==> src/rtl/pool2_stream_reader_pkg.sv <==
// Shared layer constants for the CNN result-BRAM readers and a word-address helper.
`default_nettype none

package pool2_stream_reader_pkg;

  localparam int DATA_SIZE              = 16;
  localparam int CONV2_DEEP             = 16;
  localparam int POOL2_OUTPUT           = 5;
  localparam int BRAM_ADDR_W            = 13;
  localparam int POOL1_RESULT_BASE_ADDR = 5880;
  localparam int POOL2_RESULT_BASE_ADDR = 7480;
  localparam int POOL2_WORDS            = CONV2_DEEP * POOL2_OUTPUT * POOL2_OUTPUT;

  // Channel-major flattened word address, truncated to the BRAM address width.
  function automatic logic [BRAM_ADDR_W-1:0] word_addr(input int base, input logic [8:0] idx);
    return BRAM_ADDR_W'(base + int'(idx));
  endfunction

endpackage

`default_nettype wire

==> src/rtl/pool2_stream_reader.sv <==
// Streams the pool2 feature map out of the result BRAM, one outstanding read at a time,
// onto a valid/ready interface feeding the FC layer.
`default_nettype none

module pool2_stream_reader
  import pool2_stream_reader_pkg::*;
#(
  parameter int POOL2_RESULT_BASE = POOL2_RESULT_BASE_ADDR,
  parameter int WORD_COUNT        = POOL2_WORDS,
  parameter int READ_LATENCY      = 3
) (
  input  logic                   clk,
  input  logic                   rst,
  input  logic                   stream_en,
  input  logic [DATA_SIZE-1:0]   result_bram_douta,
  output logic                   result_bram_ena,
  output logic                   result_bram_wea,
  output logic [BRAM_ADDR_W-1:0] result_bram_addra,
  output logic [DATA_SIZE-1:0]   m_data,
  output logic                   m_valid,
  input  logic                   m_ready,
  output logic                   m_last,
  output logic                   stream_finish
);

  localparam logic [4:0] S_IDLE  = 5'b00001;
  localparam logic [4:0] S_ISSUE = 5'b00010;
  localparam logic [4:0] S_WAIT  = 5'b00100;
  localparam logic [4:0] S_OUT   = 5'b01000;
  localparam logic [4:0] S_DONE  = 5'b10000;

  localparam int              WAIT_W    = $clog2(READ_LATENCY + 1);
  localparam logic [WAIT_W-1:0] WAIT_LAST = WAIT_W'(READ_LATENCY - 1);
  localparam logic [8:0]      LAST_IDX  = 9'(WORD_COUNT - 1);

  logic [4:0]             state_q,  state_d;
  logic [8:0]             idx_q,    idx_d;
  logic [WAIT_W-1:0]      wait_q,   wait_d;
  logic                   ena_q,    ena_d;
  logic [BRAM_ADDR_W-1:0] addra_q,  addra_d;
  logic [DATA_SIZE-1:0]   data_q,   data_d;
  logic                   valid_q,  valid_d;
  logic                   last_q,   last_d;
  logic                   finish_q, finish_d;
  logic                   frozen;

  // A dropped enable stalls everything except the final handshake back to idle.
  assign frozen = !stream_en && (state_q != S_DONE);

  always_comb begin
    state_d  = state_q;
    idx_d    = idx_q;
    wait_d   = wait_q;
    ena_d    = ena_q;
    addra_d  = addra_q;
    data_d   = data_q;
    valid_d  = valid_q;
    last_d   = last_q;
    finish_d = finish_q;
    if (!frozen) begin
      case (state_q)
        S_IDLE: begin
          idx_d    = '0;
          wait_d   = '0;
          finish_d = 1'b0;
          state_d  = S_ISSUE;
        end
        S_ISSUE: begin
          ena_d   = 1'b1;
          addra_d = word_addr(POOL2_RESULT_BASE, idx_q);
          wait_d  = '0;
          state_d = S_WAIT;
        end
        S_WAIT: begin
          wait_d = wait_q + 1'b1;
          if (wait_q == WAIT_LAST) begin
            data_d  = result_bram_douta;
            ena_d   = 1'b0;
            valid_d = 1'b1;
            last_d  = (idx_q == LAST_IDX);
            state_d = S_OUT;
          end
        end
        S_OUT: begin
          if (valid_q && m_ready) begin
            valid_d = 1'b0;
            last_d  = 1'b0;
            idx_d   = idx_q + 9'd1;
            if (idx_q == LAST_IDX) begin
              finish_d = 1'b1;
              state_d  = S_DONE;
            end else begin
              state_d = S_ISSUE;
            end
          end
        end
        S_DONE: begin
          ena_d    = 1'b0;
          finish_d = 1'b1;
          if (!stream_en) begin
            finish_d = 1'b0;
            state_d  = S_IDLE;
          end
        end
        default: begin
          ena_d   = 1'b0;
          state_d = S_IDLE;
        end
      endcase
    end
  end

  always_ff @(posedge clk or posedge rst) begin
    if (rst) begin
      state_q  <= S_IDLE;
      idx_q    <= '0;
      wait_q   <= '0;
      ena_q    <= 1'b0;
      addra_q  <= '0;
      data_q   <= '0;
      valid_q  <= 1'b0;
      last_q   <= 1'b0;
      finish_q <= 1'b0;
    end else begin
      state_q  <= state_d;
      idx_q    <= idx_d;
      wait_q   <= wait_d;
      ena_q    <= ena_d;
      addra_q  <= addra_d;
      data_q   <= data_d;
      valid_q  <= valid_d;
      last_q   <= last_d;
      finish_q <= finish_d;
    end
  end

  assign result_bram_ena   = ena_q;
  assign result_bram_wea   = 1'b0;
  assign result_bram_addra = addra_q;
  assign m_data            = data_q;
  assign m_valid           = valid_q;
  assign m_last            = last_q;
  assign stream_finish     = finish_q;

endmodule

`default_nettype wire

==> config.mk <==
export PLATFORM = asap7
export DESIGN_NAME = pool2_stream_reader
export DESIGN_NICKNAME = d
export VERILOG_FILES = /design/src/rtl/pool2_stream_reader_pkg.sv /design/src/rtl/pool2_stream_reader.sv
export SDC_FILE = /design/constraint.sdc
export NUM_CORES = 1
export LEC_CHECK = 0
export BUFFER_PORTS_ARGS = -buffer_cell BUFx2_ASAP7_75t_R
export CORE_AREA = 2.5 2.5 13.4 13.6
export CORNER = TC
export CTS_CLUSTER_DIAMETER = 30
export DETAILED_ROUTE_END_ITERATION = 16
export DIE_AREA = 0 0 15.9 16.1
export PLACE_DENSITY_LB_ADDON = 0.08
export SLEW_MARGIN = 5
export SYNTH_ARGS = -nofsm -noshare
export SYNTH_HDL_FRONTEND = slang
export SYNTH_SLANG_ARGS = --single-unit
export TNS_END_PERCENT = 10
==> constraint.sdc <==
# times in ps, capacitances in fF
create_clock -name clk -period 300 [get_ports clk]
set_input_delay 60 -clock clk [delete_from_list [all_inputs] [get_ports clk]]
set_output_delay 60 -clock clk [all_outputs]
set_load 5 [all_outputs]
Yosys cells after proc, flatten, opt, wreduce, memory -nomap -nowiden

Cells that the tools add are included.

Register bits after elaboration: 49
Logic and storage cells: 62
Output and inout bits: 34
Bits of input ports: 20

Add/subtract/negate cells: 3
Reductions and logical operators: 17
Bitwise logic cells: 2
Equality and inequality tests: 12
Muxes and demuxes: 19

Operator list:

| cell                                          | count |
|---|---|
| case mux 5 bit (5 select lines)               | 1 |
| two-way mux 5 bit                             | 4 |
| case mux 9 bit (2 select lines)               | 1 |
| adder 13 x 9 -> 13 bit, first input constant  | 1 |
| AND reduction 4 bit                           | 3 |
| adder 9 x 1 -> 9 bit, second input constant   | 1 |
| == test 9 bit, second input constant          | 1 |
| two-way mux 9 bit                             | 1 |
| AND reduction 3 bit                           | 3 |
| inequality test 2 bit, second input constant  | 4 |
| two-way mux 1 bit                             | 7 |
| case mux 1 bit (3 select lines)               | 2 |
| nonzero test 2 bit                            | 3 |
| == test 5 x 1 -> 1 bit, second input constant | 1 |
| == test 5 x 2 -> 1 bit, second input constant | 1 |
| == test 5 x 3 -> 1 bit, second input constant | 1 |
| == test 5 x 4 -> 1 bit, second input constant | 1 |
| == test 5 bit, second input constant          | 1 |
| inequality test 5 bit, second input constant  | 1 |
| case mux 1 bit (2 select lines)               | 2 |
| case mux 2 bit (2 select lines)               | 1 |
| AND reduction 2 bit                           | 2 |
| OR reduction 2 bit                            | 2 |
| nonzero test 3 bit                            | 1 |
| other kinds (5)                               | 7 |

Longest topological paths before layout

Gate-level depths: netlist of run 1.

Depth after elaboration: 4
Mapped depth: 7
Gate-level depth less buffers: 5

Worst setup path after synthesis of run 1

Ideal clock, no wire load.

Kind: register to register
From: reg idx_q[1]
To: reg finish_q (netlist: stream_finish)
Data arrival time: 251.6 ps
Stages on the path, launching flop included: 7
Period minus slack after synthesis: 270.5 ps
Path buffers: 1
Path slack: 29.5 ps
Data required time: 281.1 ps
Library setup time: 18.9 ps
Path through: DFFASRHQNx1 BUFx6f OR4x1 OR5x1 NAND2x1 AND4x1 OA22x2

Word-level cells in the longest chain between the ends: 3

RTL lines:

| item                                   | line                       | RTL |
|---|---|---|
| start: declaration                     | pool2_stream_reader.sv:37  | `logic [8:0] idx_q, idx_d;` |
| start signal: assignment               | pool2_stream_reader.sv:126 | `idx_q <= idx_d;` |
| == test 9 bit                          | pool2_stream_reader.sv:89  | `if (idx_q == LAST_IDX) begin` |
| inequality test 2 bit (no source line) | n/a                        |  |
| AND reduction 4 bit (no source line)   | n/a                        |  |
| end signal: assignment                 | pool2_stream_reader.sv:133 | `finish_q <= finish_d;` |
| end: declaration                       | pool2_stream_reader.sv:44  | `logic finish_q, finish_d;` |

Every way passes these cells.
A chain may end at the register's enable or synchronous reset.

Worst setup path in the final report of run 1

From: reg state_q[0]
To: reg data_q[5] (netlist: m_data[5])

Word-level cells in the longest chain between the ends: 4
Elaborated cells on any way between the ends: 5
Classes of those cells: eq/ne (2); bitwise (1); reduce/logical (2)

RTL lines:

| item                                     | line                       | RTL |
|---|---|---|
| start: declaration                       | pool2_stream_reader.sv:36  | `logic [4:0] state_q, state_d;` |
| start signal: assignment                 | pool2_stream_reader.sv:125 | `state_q <= state_d;` |
| inequality test 5 bit                    | pool2_stream_reader.sv:48  | `assign frozen = !stream_en && (state_q != S_DONE);` |
| logical AND 1 bit                        | pool2_stream_reader.sv:48  |  |
| inverter 1 bit (no source line)          | n/a                        |  |
| AND reduction 3 bit (no source line) (*) | n/a                        |  |
| end signal: assignment                   | pool2_stream_reader.sv:130 | `data_q <= data_d;` |
| end: declaration                         | pool2_stream_reader.sv:41  | `logic [DATA_SIZE-1:0] data_q, data_d;` |

Every way passes the cells marked *; elsewhere a longest branch is shown, timed or not.

==> results.ini, run 1 <==
[job]
drv_cap=0

[synthesis]
ys_seq_elements=47
synth_top_area_share_pct=46.7
seq_area_frac_synth_pct=46.7
synth_compound_area_share_pct=24.3
synth_area_leaders=DFFASRHQNx1 47%, OA21x2 8.3%, AO21x1 8.3%
synth_adder_area_share_pct=0
yosys.area_share.simple_pct=15.8
syn_area_per_cell_sq_um=0.142
synth_comb_area_leader=compound AO/OA/AOI/OAI gates
synth-warning-count=1
synth_area_sq_um=38.1
syn-instance-count=268
yosys.area.top_type=DFFASRHQNx1
synthXorXnorAreaFrac_pct=2.10
yosysUniqueCellTypes=34

[cts]
root_buffer=BUFx4
cts_setup_buffers=0
clkTransAtPathRegs_ps=28
cts.repair.resized=0
cts_hold_buf=0
cts_htree_levels=2
cts_made_buffers=5
cts_tree=built
cts.sinks=47
cts_max_path_buffers=2
clkLatencyLatePin_ps=59

[route]
routedWlPerCell_um=1.85
first_pass_iters=4
num_vias=2621
drt_iter0_markers=40
ant_nets=0
routed_wl_um=837
drc=0
vias_per_cell=5.79

[timing]
hold_viol=0
setup_viol=0
max_freq_mhz=3480
fin_setup_tns_ps=0
timing.final.crit_period_ps=287
slew_headroom_pct=75.9
slew_viol_final=0
worst_pin_slew_ps=77.1
fin_crit_sh_pct=95.7
clock_skew_ps=4.12
rsz0062_at_grt=no

[global_route]
grt_first_pass_wirelength_um=1330
track_usage_pct=4.01
grt_pass1_vias=2530
gr-total-overflow=0
grt_max_degree=24

[placed_design]
gp_congestion=0.519
placed_cells=445
numPortBuffers=52
dpl.hpwl_um=652

[critical_path]
worstPathArrival_ps=330
crit_type=reg2reg
worst-path-max-fanout=16
crit_path_start_kind=register
cp-startpoint=state_q[0]
reg2reg_from=state_q[0]
cp-end-kind=register
cp.required_ps=343

[floorplan]
die-area_sq_um=256
core_sq_um=117
start_util_pct=32.5
die_w_um=15.9
pin_count=54
die_h_um=16.1
fp-row-count=40

[cells_and_area]
instances_no_fill=453
final_net_count=392
fill_cells=630
drive_gt1_share_pct=36.7
n_antenna_cell=0
areaGrowthSynthToFinish_pct=22.5
final_common_cell=BUFx2
mostFrequentLayoutCells=52 x BUFx2, 47 x DFFASRHQNx1, 47 x TIEHIx1, 45 x INVx1, 36 x AO21x1

[pwr]
peakVddDrop_uv=4450
total_power_uw=688
powerDensity_nw_per_um2=14700
p_leak_uw=0.0360

[min_path]
hp-class=in2async

[run_status]
status=complete, no violations

cell families after synthesis:
family,count (synthesis)
flip-flops,47
AND/OR/NAND/NOR,58
XOR/XNOR,5
other,2
buffers and inverters,67
AO/OA/AOI/OAI,89
registers in the layout (all words and copies together), names as in the netlist:
register           cells
idx_q                  9
result_bram_addra     11
m_data                16
result_bram_ena        1
wait_q                 2
stream_finish          1
m_valid                1
m_last                 1
state_q                5
power breakdown:
group	leakage [uW]	switching, uW	total [uW]	internal (uW)
clock	0.000853	63.5	98.3	34.8
combinational	0.0278	196	359	162
sequential	0.00735	30.8	230	200
synthesized netlist by cell type:
cell         number
BUFx3             5
INVx1            46
OR4x1             4
BUFx6f            7
TIEHIx1           1
AO22x1            1
AOI211x1          1
OA22x2            1
XOR2x2            1
AO31x2            2
OR2x2             5
AO21x1           36
OA21x2           31
BUFx2             9
AND2x2            5
OR5x1             1
AND4x1            5
NOR2x1            1
AND2x4            1
XNOR2x2           4
AND3x2            1
AND3x1            9
OR3x1             5
NAND2x2           2
NAND2x1          13
NAND3x1           2
TIELOx1           1
AO222x2           1
AND5x2            2
DFFASRHQNx1      47
OAI21x1          12
AND5x1            2
AOI21x1           2
AO32x1            2
critical path, stage by stage (launching register included):
cell         delay (ps)
DFFASRHQNx1          77
AND3x1               43
AO31x2               54
BUFx3                44
AO21x1               23
OA21x2               22
stage by stage:
step                      utilization, %  worst slack (ps)  cell area (sq um)  hold WS (ps)
after floorplan                        -              29.5               40.2          53.9
after global placement              39.2              21.1               46.0          56.0
after detailed placement            39.2              19.2               46.0          56.3
after CTS                           39.9              14.9               46.7          7.87
after global routing                39.9              2.17               46.7          8.87
final                               39.9              12.9               46.7          7.88
layer usage:
| layer | vias to the layer above | routed length (um) | global-route usage, % |
|---|---|---|---|
| M7 | - | 0 | 0 |
| M6 | 0 | 0 | 0 |
| M5 | 0 | 44 | 1.60 |
| M4 | 31 | 64 | 1.82 |
| M3 | 103 | 364 | 6.93 |
| M2 | 1442 | 364 | 9.46 |
| M1 | 1045 | - | - |
path summary, 6_finish.rpt:
kind,depth (start not counted),end,slack [ps]
max in group asynchronous,3,idx_q[7],214
setup reg to reg,5,m_data[5],13
hold / removal,2,m_valid,8
hold reg to reg,1,result_bram_addra[11],55
min in group clk,2,m_data[13],19
setup / recovery,5,m_data[5],13
layout make-up:
cell class / count / area (sq um) / share of cell area (%)
clock inverters: 3 / 0.233 / 0.499
well taps: 80 / 2.33 / 4.99
inverters: 46 / 2.03 / 4.34
repair buffers: 72 / 5.60 / 12.0
flip-flops and latches: 47 / 17.8 / 38.1
multi-input cells: 152 / 16.1 / 34.5
clock buffers: 5 / 0.510 / 1.09
tie cells: 48 / 2.10 / 4.49
(Power assumes the default switching activity.)
==> inputs of run 2 (changes only) <==
BUFFER_PORTS_ARGS = -buffer_cell BUFx4_ASAP7_75t_R   (was -buffer_cell BUFx2_ASAP7_75t_R)
CORE_AREA = 2.5 2.5 10.9 11.1   (was 2.5 2.5 13.4 13.6)
DIE_AREA = 0 0 13.4 13.6   (was 0 0 15.9 16.1)
==> run 2 against run 1 <==
  * Register-to-register slack improved by 2 ps
  * Total power is 0.92% higher
  * Worst hold slack improved by 8.6 ps
  * Core utilization increased by 28 points
  * Die area down 29%
  * Fmax increased by 0.72%
  * Non-clock buffer count rose by 1
  * Clock skew is 0.99 ps higher
  * Wire length decreased by 5.7%
  * Worst setup slack improved by 2.1 ps
  * Clock-buffer cell count up 1
  * Critical endpoint is now stream_finish
==> results.ini, run 2 (synthesized netlist as in run 1, its figures left out) <==
[cells_and_area]
largest_reg_flops=16
drive_gt1_share_pct=36.7
areaGrowthSynthToFinish_pct=24.7
n_antenna_cell=0
mostFrequentLayoutCells=52 x BUFx4, 47 x DFFASRHQNx1, 47 x TIEHIx1, 45 x INVx1, 36 x AO21x1
final_common_cell=BUFx4
final_net_count=393
final_util_pct=68.3
fin_area_sq_um=47.6

[timing]
rsz0062_at_grt=no
clock_skew_ps=5.11
setup_viol=0
fin_crit_sh_pct=95.0
slew_viol_final=0
slew_headroom_pct=69.9
timing.final.crit_period_ps=285
hold_viol=0
max_freq_mhz=3510
finalHoldWorstSlack_ps=16.5
layout_setup_ws_ps=14.9
worst_pin_slew_ps=96.3
fin_setup_tns_ps=0

[pwr]
p_int_uw=406
switching_share_pct=41.5
combPwrFrac_pct=55.4
p_leak_uw=0.0394
peakVddDrop_uv=3370
clkPwrFrac_pct=11.4
p_switching_uw=288
powerDensity_nw_per_um2=14600
seqPwrFrac_pct=33.2

[route]
m3_length_um=351
first_pass_iters=2
drt_iter0_markers=89
routedWlPerCell_um=1.81
num_vias=2739
m4RoutedLength_um=90
m2_length_um=321
routed_wl_um=789
drc=0
vias_per_cell=6.30
ant_nets=0

[global_route]
grt_max_degree=19
gr-total-overflow=0
track_usage_pct=5.29
grt_pass1_vias=2480
grt_first_pass_wirelength_um=1250

[critical_path]
worstPathArrival_ps=329
worst-path-max-fanout=16
crit_path_start_kind=register
crit_type=reg2reg
cp.required_ps=344
cp-end-kind=register

[cts]
cts_tree=built
cts_setup_buffers=0
cts_made_buffers=5
cts.repair.resized=0
cts_max_path_buffers=2
cts.sinks=47
clkTransAtPathRegs_ps=42
root_buffer=BUFx2
clkLatencyLatePin_ps=55
cts_hold_buf=0
cts_htree_levels=2

[floorplan]
start_util_pct=54.8
die_w_um=13.4
fp-row-count=31
die_h_um=13.6
pin_count=54
core_sq_um=69.6
die-area_sq_um=182

[placed_design]
numPortBuffers=52
dpl-instance-area_sq_um=47.1
dp_slack_ps=22.0
gp_congestion=0.542
dpl.hpwl_um=618

[min_path]
hp-class=in2async

[job]
drv_cap=0

[run_status]
status=complete, no violations

[run 2: path summary, 6_finish.rpt]
path	slack (ps)	start	end	cells after the start
worst max-delay path	15	state_q[0]	stream_finish	5
worst min-delay path	16	rst	result_bram_addra[8]	2
worst max register to register	15	state_q[0]	stream_finish	5
worst min register to register	55	result_bram_addra[11]	result_bram_addra[11]	1
max in group asynchronous	201	rst	m_data[15]	3
min in group clk	24	result_bram_douta[1]	m_data[1]	2
[run 2: cell type report]
class	count	area [sq um]
Fill cell	369	22.0
Sequential cell	47	17.8
Multi-Input combinational cell	152	16.1
Timing Repair Buffer	73	7.20
Tie cell	48	2.10
Inverter	46	2.03
Tap cell	62	1.81
Clock buffer	6	0.437
Clock inverter	1	0.0729
[run 2: per-stage QoR]
stage | cells | total power (uW)
after floorplan | 314 | 540
after detailed placement | 428 | 619
after global placement | 428 | 617
after CTS | 435 | 697
after global routing | 435 | 722
final | 435 | 694
[run 2: power by group through the flow]
stage	sequential [uW]	combinational (uW)	clock (uW)
finish	230	384	79.4
global route	234	403	85.4
CTS	230	386	80.8
detailed placement	236	384	0
global placement	235	382	0
floorplan	226	314	0
[run 2: metal layers]
metal	track usage, %	share of wire, %	vias to the layer above
M7	0	0	-
M6	0	0	0
M5	1.17	3.0	0
M4	2.20	11	24
M3	9.57	44	156
M2	12.9	41	1513
M1	-	-	1046
[run 2: critical path, stage by stage (launching register included)]
cell and delay, ps:
DFFASRHQNx1 81, AND3x1 36, AO31x2 48, BUFx3 45, AND4x1 36, OA22x2 23
==> inputs of run 3 (changes only) <==
==> constraint.sdc (replaced) <==
# times in ps, capacitances in fF
create_clock -name clk -period 300 [get_ports clk]
set_input_delay 30 -clock clk [delete_from_list [all_inputs] [get_ports clk]]
set_output_delay 30 -clock clk [all_outputs]
set_load 5 [all_outputs]
==> run 3 against run 2 <==
  * Wire length rose by 1.0%
  * Non-clock buffer count rose by 14
  * Clock-buffer cell count did not move
  * Sequential cell count did not move
  * Clock skew rose by 0.17 ps
  * First-iteration DRC count fell by 37%
  * Worst hold slack got worse by 16 ps
  * Largest power group unchanged
  * Highest routed layer unchanged
==> results.ini, run 3 (synthesized netlist as in run 1, its figures left out) <==
[timing]
fin_crit_sh_pct=96.0
slew_viol_final=0
fin_setup_tns_ps=0
max_freq_mhz=3470
rsz0062_at_grt=no
clock_skew_ps=5.28
hold_viol=0
worst_pin_slew_ps=137
setup_viol=0
slew_headroom_pct=57.3
timing.final.crit_period_ps=288
layout_setup_ws_ps=12.0

[cts]
cts_max_path_buffers=2
clkLatencyLatePin_ps=56
root_buffer=BUFx2
cts.sinks=47
cts_made_buffers=5
cts_htree_levels=2
cts_setup_buffers=0
cts_tree=built
clkTransAtPathRegs_ps=42
cts.repair.resized=0

[job]
drv_cap=0

[critical_path]
worstPathArrival_ps=328
cp-end-kind=register
ff2ff_path_depth=5
crit_path_start_kind=register
cp.required_ps=340
rr_endpoint=m_data[11]
cp-startpoint=state_q[1]
rrSetupSlack_ps=12
worst-path-max-fanout=16
crit_end=m_data[11]
reg2reg_from=state_q[1]
crit_type=reg2reg

[route]
routedWlPerCell_um=1.78
m3_length_um=361
vias_per_cell=6.10
drc=0
drt_iter0_markers=56
m4RoutedLength_um=95
num_vias=2739
ant_nets=0
routed_wl_um=797
first_pass_iters=5
m2_length_um=315

[global_route]
gr-total-overflow=0
grt_use_m3_pct=10.2
grt_max_degree=30
track_usage_pct=5.38
grt.busiest_layer=M2
use_m4_pct=2.40
m2_usage_pct=12.3
grt_first_pass_wirelength_um=1280
grt_pass1_vias=2565

[placed_design]
numPortBuffers=52
dp_slack_ps=20.0
gp_congestion=0.529
dpl.hpwl_um=619
dpl-instance-area_sq_um=46.9

[floorplan]
pin_count=54
start_util_pct=54.8
core_sq_um=69.6
die_h_um=13.6
fp-row-count=31
die-area_sq_um=182
die_w_um=13.4

[pwr]
total_power_uw=692
powerDensity_nw_per_um2=14200
p_leak_uw=0.0404
peakVddDrop_uv=3510

[run_status]
status=complete, no violations

[cells_and_area]
multi_input_area_sq_um=16.1
mostFrequentLayoutCells=52 x BUFx4, 47 x DFFASRHQNx1, 47 x TIEHIx1, 45 x INVx1, 36 x AO21x1
final_common_cell=BUFx4
n_antenna_cell=0
areaGrowthSynthToFinish_pct=27.5
largest_reg_flops=16
ff_latch_area_sq_um=17.8
final_net_count=407
fill_cells=368
fin_area_sq_um=48.6
drive_gt1_share_pct=39.0

[min_path]
hp-class=in2async

==> run 3: cell type report <==
| type | instances | share of cell area, % |
|---|---|---|
| flip-flops and latches | 47 | 36.6 |
| multi-input cells | 152 | 33.1 |
| repair buffers | 87 | 17.0 |
| tie cells | 48 | 4.32 |
| inverters | 46 | 4.17 |
| well taps | 62 | 3.72 |
| clock buffers | 6 | 0.900 |
| clock inverters | 1 | 0.150 |
==> run 3: critical path: stages, from the launching register on <==
cell         delay, ps
DFFASRHQNx1         92
AND3x2              46
AND5x2              48
BUFx3               35
AO21x1              25
OA21x2              21
==> run 3: layer usage <==
layer,vias up,share of wire [%]
M1,1074,-
M2,1481,40
M3,160,45
M4,24,12
M5,0,3.0
M6,0,0
M7,-,0
==> run 3: worst min-delay path by stage <==
stage / depth (start not counted) / to / slack, ps / startpoint
CTS: 2 / m_data[1] / 5 / rst
global placement: 1 / result_bram_addra[11] / 56 / result_bram_addra[11]
floorplan: 1 / m_data[0] / 41 / result_bram_douta[0]
finish: 2 / m_data[1] / 0.9 / rst
global route: 2 / m_data[1] / 3 / rst
detailed placement: 1 / result_bram_addra[11] / 57 / result_bram_addra[11]
==> run 3: stage by stage <==
step / hold WS [ps] / cells / util (%)
2_1_floorplan: 40.7 / 314 / -
3_3_place_gp: 56.1 / 426 / 67.4
3_5_place_dp: 57.2 / 426 / 67.4
4_1_cts: 5.06 / 449 / 69.9
5_1_grt: 2.80 / 449 / 69.9
6_report: 0.930 / 449 / 69.9
==> run 3: what timing repair did <==
action / in CTS / in global routing
hold buffers: 16 / 0
hold endpoints to repair: 16 / 0
setup endpoints to repair: 0 / 0
==> run 3: power breakdown <==
part           total [uW]  switching [uW]  internal (uW)
combinational         380             195            185
sequential            233            34.1            199
clock                79.2            57.4           21.8
